===== src/rtl/fetch_queue_if.sv =====
// Prefetch bus bundle: program-memory read port plus decoder-side queue head, take and redirect.
interface fetch_queue_if #(
    parameter int DEPTH = 4
) ();
    localparam int LW = $clog2(DEPTH) + 1;

    logic          mem_req;
    logic [31:0]   mem_addr;
    logic          mem_ack;
    logic [31:0]   mem_data;
    logic [15:0]   ir;
    logic [31:0]   pc;
    logic          valid;
    logic          take;
    logic          redirect;
    logic [31:0]   redirect_pc;
    logic [LW-1:0] level;

    modport master (
        output mem_req, mem_addr, ir, pc, valid, level,
        input  mem_ack, mem_data, take, redirect, redirect_pc
    );

    modport slave (
        input  mem_req, mem_addr, ir, pc, valid, level,
        output mem_ack, mem_data, take, redirect, redirect_pc
    );
endinterface


===== src/rtl/fetch_queue.sv =====
// Instruction prefetch: word reads split into 16-bit entries; ack edge -> visible next cycle, redirect -> req next cycle.
// Backpressure: no new read while fewer than two slots are free; a read in flight is never withdrawn.
module fetch_queue #(
    parameter int          DEPTH    = 4,
    parameter logic [31:0] RESET_PC = 32'h0
) (
    input logic           i_clk,
    input logic           i_rst,
    fetch_queue_if.master bus
);
    localparam int PW = $clog2(DEPTH);
    localparam int LW = PW + 1;

    typedef enum logic [1:0] {IDLE, REQ, STALE} state_t;

    state_t        state, state_nxt;
    logic [31:1]   fetch_hw;
    logic [31:0]   mem_addr_q;
    logic [15:0]   ir_q [DEPTH];
    logic [31:0]   pc_q [DEPTH];
    logic [PW-1:0] wr_ptr, rd_ptr, wr_ptr_p1;
    logic [LW-1:0] count, enq_n;
    logic          issue, enq_lo, enq_hi, pop, valid;
    logic [31:0]   issue_addr;
    logic          unused_bits;

    // Halfword bit 0 of the redirect target carries no information.
    assign unused_bits = bus.redirect_pc[0];

    always_comb begin
        state_nxt = state;
        issue     = 1'b0;
        enq_lo    = 1'b0;
        enq_hi    = 1'b0;
        case (state)
            IDLE: begin
                if (bus.redirect || count <= LW'(DEPTH - 2)) begin
                    state_nxt = REQ;
                    issue     = 1'b1;
                end
            end
            REQ: begin
                if (bus.redirect) begin
                    state_nxt = bus.mem_ack ? IDLE : STALE;
                end else if (bus.mem_ack) begin
                    state_nxt = IDLE;
                    enq_lo    = ~fetch_hw[1];
                    enq_hi    = 1'b1;
                end
            end
            STALE: begin
                if (bus.mem_ack) begin
                    state_nxt = IDLE;
                end
            end
            default: state_nxt = IDLE;
        endcase
    end

    assign valid      = (count != '0);
    assign pop        = valid & bus.take & ~bus.redirect;
    assign enq_n      = LW'(enq_lo) + LW'(enq_hi);
    assign wr_ptr_p1  = wr_ptr + PW'(1);
    assign issue_addr = bus.redirect ? {bus.redirect_pc[31:2], 2'b00} : {fetch_hw[31:2], 2'b00};

    always_ff @(posedge i_clk) begin
        if (!i_rst) begin
            state <= IDLE;
        end else begin
            state <= state_nxt;
        end
    end

    always_ff @(posedge i_clk) begin
        if (!i_rst) begin
            fetch_hw   <= RESET_PC[31:1];
            mem_addr_q <= '0;
            count      <= '0;
            wr_ptr     <= '0;
            rd_ptr     <= '0;
        end else begin
            if (issue) begin
                mem_addr_q <= issue_addr;
            end
            if (bus.redirect) begin
                fetch_hw <= bus.redirect_pc[31:1];
                count    <= '0;
                wr_ptr   <= '0;
                rd_ptr   <= '0;
            end else begin
                if (enq_hi) begin
                    fetch_hw <= mem_addr_q[31:1] + 31'd2;
                    wr_ptr   <= enq_lo ? wr_ptr + PW'(2) : wr_ptr_p1;
                end
                if (pop) begin
                    rd_ptr <= rd_ptr + PW'(1);
                end
                count <= count + enq_n - LW'(pop);
            end
        end
    end

    // Entry storage needs no reset; count alone decides what is live.
    always_ff @(posedge i_clk) begin
        if (enq_lo) begin
            ir_q[wr_ptr] <= bus.mem_data[15:0];
            pc_q[wr_ptr] <= mem_addr_q;
        end
        if (enq_hi) begin
            ir_q[enq_lo ? wr_ptr_p1 : wr_ptr] <= bus.mem_data[31:16];
            pc_q[enq_lo ? wr_ptr_p1 : wr_ptr] <= mem_addr_q + 32'd2;
        end
    end

    assign bus.mem_req  = (state != IDLE);
    assign bus.mem_addr = mem_addr_q;
    assign bus.valid    = valid;
    assign bus.ir       = valid ? ir_q[rd_ptr] : 16'h0;
    assign bus.pc       = valid ? pc_q[rd_ptr] : 32'h0;
    assign bus.level    = count;
endmodule


===== src/flat_wrapper.sv =====
// flat-port wrapper written by rule: the top's interface ports become plain ports
module fetch_queue_flat 
#(
    parameter int          DEPTH    = 4,
    parameter logic [31:0] RESET_PC = 32'h0
)
  (i_clk, i_rst, bus_mem_req, bus_mem_addr, bus_ir, bus_pc, bus_valid, bus_level, bus_mem_ack, bus_mem_data, bus_take, bus_redirect, bus_redirect_pc);
  fetch_queue_if #(.DEPTH(DEPTH)) bus_i ();
  input logic i_clk;
  input logic i_rst;
  output wire logic [$bits(bus_i.mem_req)-1:0] bus_mem_req;
  output wire logic [$bits(bus_i.mem_addr)-1:0] bus_mem_addr;
  output wire logic [$bits(bus_i.ir)-1:0] bus_ir;
  output wire logic [$bits(bus_i.pc)-1:0] bus_pc;
  output wire logic [$bits(bus_i.valid)-1:0] bus_valid;
  output wire logic [$bits(bus_i.level)-1:0] bus_level;
  input wire logic [$bits(bus_i.mem_ack)-1:0] bus_mem_ack;
  input wire logic [$bits(bus_i.mem_data)-1:0] bus_mem_data;
  input wire logic [$bits(bus_i.take)-1:0] bus_take;
  input wire logic [$bits(bus_i.redirect)-1:0] bus_redirect;
  input wire logic [$bits(bus_i.redirect_pc)-1:0] bus_redirect_pc;
  assign bus_mem_req = bus_i.mem_req;
  assign bus_mem_addr = bus_i.mem_addr;
  assign bus_ir = bus_i.ir;
  assign bus_pc = bus_i.pc;
  assign bus_valid = bus_i.valid;
  assign bus_level = bus_i.level;
  assign bus_i.mem_ack = bus_mem_ack;
  assign bus_i.mem_data = bus_mem_data;
  assign bus_i.take = bus_take;
  assign bus_i.redirect = bus_redirect;
  assign bus_i.redirect_pc = bus_redirect_pc;
  fetch_queue #(.DEPTH(DEPTH), .RESET_PC(RESET_PC)) u_core (.i_clk(i_clk), .i_rst(i_rst), .bus(bus_i));
endmodule

===== config.mk =====
export PLATFORM = ihp-sg13g2
export DESIGN_NAME = fetch_queue_flat
export DESIGN_NICKNAME = d
export VERILOG_FILES = /design/src/rtl/fetch_queue_if.sv /design/src/rtl/fetch_queue.sv /design/src/flat_wrapper.sv
export SDC_FILE = /design/constraint.sdc
export NUM_CORES = 1
export LEC_CHECK = 0
export ABC_AREA = 1
export BUFFER_PORTS_ARGS = -buffer_cell sg13g2_buf_2
export CAP_MARGIN = 25
export CORE_MARGIN = 24
export CORE_UTILIZATION = 37
export DETAILED_ROUTE_END_ITERATION = 12
export PLACE_DENSITY = 0.57
export SYNTH_ARGS = -nofsm -noshare
export SYNTH_HDL_FRONTEND = slang
export SYNTH_SLANG_ARGS = --single-unit

===== constraint.sdc =====
create_clock -name i_clk -period 5.25 [get_ports i_clk]
set_clock_uncertainty 0.15 [all_clocks]
set_input_delay 0.525 -clock i_clk [delete_from_list [all_inputs] [get_ports i_clk]]
set_output_delay 0.525 -clock i_clk [all_outputs]
set_load 0.1 [all_outputs]

==> results of run 1 <==
-- path summary, 6_finish.rpt --
path                                  startpoint                               end  slack [ns]  depth (start not counted)
max          u_core.bus.mem_addr[2]$_SDFFE_PN0P_  u_core.fetch_hw[31]$_SDFFE_PN0P_        2.20                         14
min                 u_core.pc_q[3][25]$_DFFE_PP_      u_core.pc_q[3][25]$_DFFE_PP_        0.14                          2
max reg2reg  u_core.bus.mem_addr[2]$_SDFFE_PN0P_  u_core.fetch_hw[31]$_SDFFE_PN0P_        2.20                         14
min reg2reg         u_core.pc_q[3][25]$_DFFE_PP_      u_core.pc_q[3][25]$_DFFE_PP_        0.14                          2
-- cells in the final DEF (no fill, tap or decap), drive strengths merged --
master / Yosys / layout
nand4: 4 / 4
nand3b: 2 / 2
dfrbpq: 260 / 260
nand3: 33 / 33
and2: 2 / 2
tiehi: 1 / 260
nand2: 176 / 176
nor2: 28 / 28
nor4: 1 / 1
nor3: 12 / 12
buf: 131 / 352
inv: 222 / 223
xnor2: 7 / 7
a21o: 11 / 11
nand2b: 4 / 4
xor2: 1 / 1
a221oi: 1 / 1
a21oi: 256 / 256
nor2b: 20 / 20
tielo: 1 / 3
a22oi: 51 / 51
o21ai: 361 / 361
-- sequential cells by signal, summed over array words and instances, names as in the netlist, named ones only --
name and flops:
u_core.bus.level 3, u_core.bus.mem_addr 30, u_core.fetch_hw 31, u_core.ir_q 64, u_core.pc_q 124, u_core.rd_ptr 2
u_core.state 2, u_core.wr_ptr 2
-- critical path, cell delays in order (launching register included) --
cell      delay (ns)
dfrbpq_1        0.30
nand2_2         0.12
nor3_2          0.12
nand4_1         0.28
nor3_2          0.15
nand4_1         0.28
nor3_2          0.21
nand4_1         0.28
nor3_2          0.18
nand4_1         0.32
nor3_2          0.20
nand2_2         0.09
nand2_1         0.04
nand3_1         0.12
a21oi_1         0.09
-- cells by family after synthesis --
family                 count (synthesis)  synth area share [%]
AND/OR/NAND/NOR                      282                  9.52
AO/OA/AOI/OAI                        680                  26.6
XOR/XNOR                               8                 0.489
flip-flops                           260                  53.7
other                                  2                0.0612
buffers and inverters                353                  9.69
-- where the power goes --
part           switching (mW)  total [mW]  internal, mW
Combinational           0.447       0.620         0.173
Sequential             0.0793        2.98          2.90
Clock                   0.617        1.85          1.23
-- final cells by class --
type	count	area (µm²)	share of cell area [%]
multi-input combinational	970	8680	29.9
clock buffer	49	2030	6.98
timing repair buffer	303	2470	8.50
inverter	222	1220	4.19
tie	263	1910	6.57
sequential	260	12700	43.8
clock inverter	1	10.9	0.0375
-- metal layers --
layer   track usage [%]  vias up  share of wire, %
Metal3             13.5      158                50
Metal1                -     6191                 -
Metal2             15.8     4955                48
Metal4                0        0               1.9
Metal5                0        -                 0
-- metrics by stage --
stage / setup slack [ns] / util [%]
2_1_floorplan: 2.57 / -
3_3_place_gp: 2.10 / 42.8
3_5_place_dp: 1.99 / 42.8
4_1_cts: 2.19 / 46.0
5_1_grt: 1.90 / 46.0
6_report: 2.20 / 46.0
==> out/summary.json, run 1 <==
{
  "worst_setup_path_start_kind": "flop",
  "maxSlewViolCount": 0,
  "worst_slew_margin_rel_pct": 81.5,
  "chip_height_um": 301,
  "syn-instance-count": 1585,
  "globalplace.congestion": 0.511,
  "core_region_area_um2": 63100,
  "width_of_the_die_um": 301,
  "groute.usage.overall_pct": 7.29,
  "grt_remaining_overflow": 0,
  "netlist_top_cells_count": "o21ai_1, dfrbpq_1, a21oi_1",
  "worstSkewPairLatency_ns": 0.31,
  "cts_htree_levels": 3,
  "number_of_cts_inserted_buffers": 42,
  "wire_length_of_the_first_global_routing_pass_um": 77400,
  "critPathRequiredTime_ns": 5.28,
  "worst_slew_pin_slew_ns": 0.463,
  "holdBufCountCts": 0,
  "hold_violations": 0,
  "routedLengthmetal2_um": 24500,
  "n_fill_cell": 3879,
  "type_of_the_worst_setup_path": "reg -> reg",
  "portion_of_the_clock_cycle_consumed_by_the_worst_path_in_the_final_layout_pct": 58.2,
  "synthesis.yosys.warnings": 1,
  "grt_setup_unrepaired": "false",
  "design.portCount": 154,
  "n_antenna_cell": 0,
  "fp-row-count": 66,
  "drcViolationCount": 0,
  "wl_per_cell_um": 24.8,
  "metal3WireLength_um": 25800,
  "post-place-cells": 2018,
  "timing.critical_path.arrival_ns": 3.08,
  "maxCapViolations": 0,
  "netlist.top_cell.by_area": "dfrbpq_1",
  "synth.avg_cell_area_um2": 15.0,
  "main_synth_ff_type": "dfrbpq_1",
  "port_buffers": 149,
  "fmaxAchievable_mhz": 327,
  "hold_class": "reg -> reg",
  "cts_root_buf": "buf_8",
  "vdd_drop_max_mv": 4.43,
  "nNetsFinal": 2131,
  "stdcell_count": 2068,
  "layout-area-overhead-vs-synth_pct": 22.4,
  "grt_antenna_before_repair": 0,
  "post-route-cell-area_um2": 29100,
  "detail_route.first_pass.iterations": 5,
  "clock_tree_from_tritoncts": "built",
  "status": "finished clean",
  "ys_ff_latch": 260,
  "clock_tree.buffer_depth": 3,
  "yosys-top-cells-area": "dfrbpq_1, o21ai_1, a21oi_1, nand2_1, inv_1",
  "post_route_worst_hold_slack_ns": 0.141,
  "post-dp-hpwl_um": 40900,
  "most_instantiated_library_cell_after_synthesis": "o21ai_1",
  "routed-wl-metal4_um": 964,
  "fin_tns_setup_ns": 0,
  "cts.reportedPaths.clkPinSlew_ns": 0.03,
  "power_leakage_nw": 2260,
  "setup.worst_path.end_class": "flop",
  "area_fraction_of_the_dominant_cell_type_after_synthesis_pct": 53.7,
  "final-setup-viol-count": 0,
  "cts_repair_resize_count": 0,
  "vias": 11304,
  "tap-cell-count": 0,
  "grt_pass1_vias": 11722,
  "seq_area_frac_synth_pct": 53.7,
  "dpl-instance-area_um2": 27000,
  "netlist_area_um2": 23700,
  "number_of_library_cell_types_mapped_by_synthesis": 29,
  "drt_wl_total_um": 51200,
  "cts_num_sinks": 260,
  "floorplan.initialDensity_pct": 37.6,
  "drv_fanout": 0,
  "avgViaCountPerCell": 5.47,
  "final_period_minus_worst_setup_slack_ns": 3.05,
  "p_total_mw": 5.45,
  "post-cts-setup-buffers": 0,
  "power.density_nw_per_um2": 187,
  "iter_0_drt_violations": 471,
  "critical_path_peak_fanout": 6,
  "drt.antenna.violating_nets": 0,
  "layout-drive-gt1-share_pct": 10.3,
  "grt_start_max_net_pins": 9,
  "design.die.area_um2": 90800
}
Note: power is estimated with default switching activity, not from simulation.
==> inputs of run 2 (changes only) <==
Settings changed: PLACE_DENSITY 0.57 to 0.59.
Clock period 5.25 ns to 2.8 ns, I/O delays scaled along.
==> out/summary.json, run 2 (same netlist as run 1, synthesis figures left out) <==
{
  "port_buffers": 149,
  "n_antenna_cell": 0,
  "grt_setup_unrepaired": "false",
  "netSwitchingFraction_pct": 21.3,
  "reg_top3": "u_core.pc_q: 124 flops, u_core.ir_q: 64 flops, u_core.fetch_hw: 31 flops",
  "cts_num_sinks": 260,
  "power_leakage_nw": 2250,
  "final-setup-viol-count": 0,
  "critPathRequiredTime_ns": 2.82,
  "largest_register_ff_count": 124,
  "worstSkewPairLatency_ns": 0.31,
  "vias": 11523,
  "tap-cell-count": 0,
  "clock_tree.buffer_depth": 3,
  "setup.worst_path.end_class": "flop",
  "fmaxAchievable_mhz": 395,
  "routed-wl-metal4_um": 745,
  "most_common_cell_after_layout_fill_and_taps_aside": "o21ai_1",
  "layout-area-overhead-vs-synth_pct": 23.5,
  "grt_pass1_vias": 11830,
  "post_route_worst_hold_slack_ns": 0.0430,
  "vdd_drop_max_mv": 16.5,
  "design.die.area_um2": 90800,
  "post-dp-hpwl_um": 42400,
  "groute.usage.overall_pct": 7.59,
  "number_of_cts_inserted_buffers": 42,
  "type_of_the_worst_setup_path": "in -> reg",
  "cts.reportedPaths.clkPinSlew_ns": 0.03,
  "chip_height_um": 301,
  "worst_slew_pin_slew_ns": 0.479,
  "routedLengthmetal2_um": 25900,
  "cell_internal_pwr_mw": 8.07,
  "cp_cell_sequence": "dlygate4sd3_1 -> buf_2 -> nand2_1 -> nor2_2 -> inv_1 -> nor2_1 -> inv_1 -> nor2_1 -> xnor2_1 -> nand2_1 -> nor2_2 -> inv_1 -> nand2b_1 -> buf_1 -> buf_1 -> nand2_1 -> o21ai_1",
  "drv_fanout": 0,
  "fp-row-count": 66,
  "hold_violations": 0,
  "final_period_minus_worst_setup_slack_ns": 2.53,
  "nNetsFinal": 2159,
  "wl_per_cell_um": 25.4,
  "width_of_the_die_um": 301,
  "seqPwrFrac_pct": 54.4,
  "detail_route.first_pass.iterations": 4,
  "status": "finished clean",
  "maxCapViolations": 0,
  "worst_setup_path_start_kind": "input port",
  "grt_antenna_before_repair": 0,
  "critical_path.n_buffers_inverters": 7,
  "critical_path_peak_fanout": 8,
  "multi_input_logic_area_um2": 8690,
  "most_frequent_cells_in_the_layout": "o21ai_1, dfrbpq_1, tiehi, a21oi_1, inv_1",
  "drcViolationCount": 0,
  "power.net_switching_mw": 2.18,
  "wire_length_of_the_first_global_routing_pass_um": 80700,
  "clkPwrFrac_pct": 33.9,
  "timing.critical_path.slowest_stage_cell": "dlygate4sd3_1",
  "timing.critical_path.arrival_ns": 2.55,
  "hold_class": "in -> reg",
  "registers.top_by_ff_count": "u_core.pc_q",
  "iter_0_drt_violations": 524,
  "power.density_nw_per_um2": 350,
  "max_stage_delay_ns": 0.37,
  "fin_tns_setup_ns": 0,
  "core_region_area_um2": 63100,
  "layout-drive-gt1-share_pct": 10.7,
  "routed.top_layer": "Metal4",
  "n_fill_cell": 3833,
  "worst_slew_margin_rel_pct": 80.9,
  "design.portCount": 154,
  "floorplan.initialDensity_pct": 37.6,
  "layout.area.seq_um2": 12700,
  "portion_of_the_clock_cycle_consumed_by_the_worst_path_in_the_final_layout_pct": 90.4,
  "p_comb_share_pct": 11.7,
  "avgViaCountPerCell": 5.50,
  "grt_remaining_overflow": 0,
  "critPathTopFamily": "buffers and inverters",
  "cts_root_buf": "buf_8",
  "clock_tree_from_tritoncts": "built",
  "drt_wl_total_um": 53200,
  "maxSlewViolCount": 0,
  "metal3WireLength_um": 26500,
  "drt.antenna.violating_nets": 0,
  "cts_htree_levels": 3,
  "globalplace.congestion": 0.517,
  "grt_start_max_net_pins": 9
}
run 2: layer usage:
metal	GRT usage [%]	up-vias
Metal3	13.8	119
Metal2	16.8	5135
Metal5	0	-
Metal1	-	6269
Metal4	0	0
run 2: through the flow:
stage | total power, mW | cell area (µm²) | utilization [%] | std cells | worst slack (ns)
final | 10.3 | 29300 | 46.5 | 2096 | 0.268
after detailed placement | 6.81 | 27200 | 43.2 | 2044 | 0.138
after global placement | 6.79 | 27200 | 43.2 | 2044 | 0.217
after global routing | 10.6 | 29300 | 46.5 | 2096 | 0.00887
after floorplan | 6.48 | 25600 | - | 1846 | 0.118
after CTS | 10.3 | 29300 | 46.4 | 2095 | 0.0906
run 2: worst paths after layout:
kind	startpoint	endpoint	slack, ns	cells after the start
worst max-delay path	bus_mem_ack	u_core.pc_q[0][9]$_DFFE_PP_	0.27	17
worst min-delay path	bus_redirect_pc[1]	u_core.fetch_hw[1]$_SDFFE_PN0P_	0.04	3
worst max register to register	u_core.bus.mem_addr[2]$_SDFFE_PN0P_	u_core.fetch_hw[31]$_SDFFE_PN0P_	0.31	15
worst min register to register	u_core.pc_q[1][31]$_DFFE_PP_	u_core.pc_q[1][31]$_DFFE_PP_	0.14	2
run 2: repair_timing:
action | CTS | global route
setup buffers | 0 | 1
endpoints found under the hold margin | 1 | 0
endpoints found under the setup margin | 0 | 66
hold buffers | 1 | 0
resized for setup | 0 | 4
run 2: power by group through the flow:
| stage | registers (mW) | logic (mW) | clock network [mW] |
|---|---|---|---|
| CTS | 5.58 | 1.20 | 3.52 |
| global route | 5.61 | 1.32 | 3.66 |
| global placement | 5.61 | 1.18 | 0 |
| floorplan | 5.74 | 0.743 | 0 |
| detailed placement | 5.62 | 1.19 | 0 |
| finish | 5.58 | 1.20 | 3.47 |
run 2: final cells by class:
class,instances,area share [%]
clock buffer,49,6.91
clock inverter,1,0.0371
inverter,222,4.15
multi-input combinational,970,29.7
sequential,260,43.4
tie,263,6.51
timing repair buffer,331,9.29
run 2: worst reg2reg max path, stage by stage (launching register included):
cell	delay, ns
dfrbpq_1	0.27
nand2_2	0.11
nor3_2	0.11
nand4_1	0.19
nor3_2	0.13
nand4_1	0.22
nor3_2	0.14
nand4_1	0.23
nor3_2	0.18
nand4_1	0.13
buf_4	0.12
nor3_2	0.12
nand2_2	0.07
nand2_1	0.04
nand3_1	0.09
a21oi_1	0.08
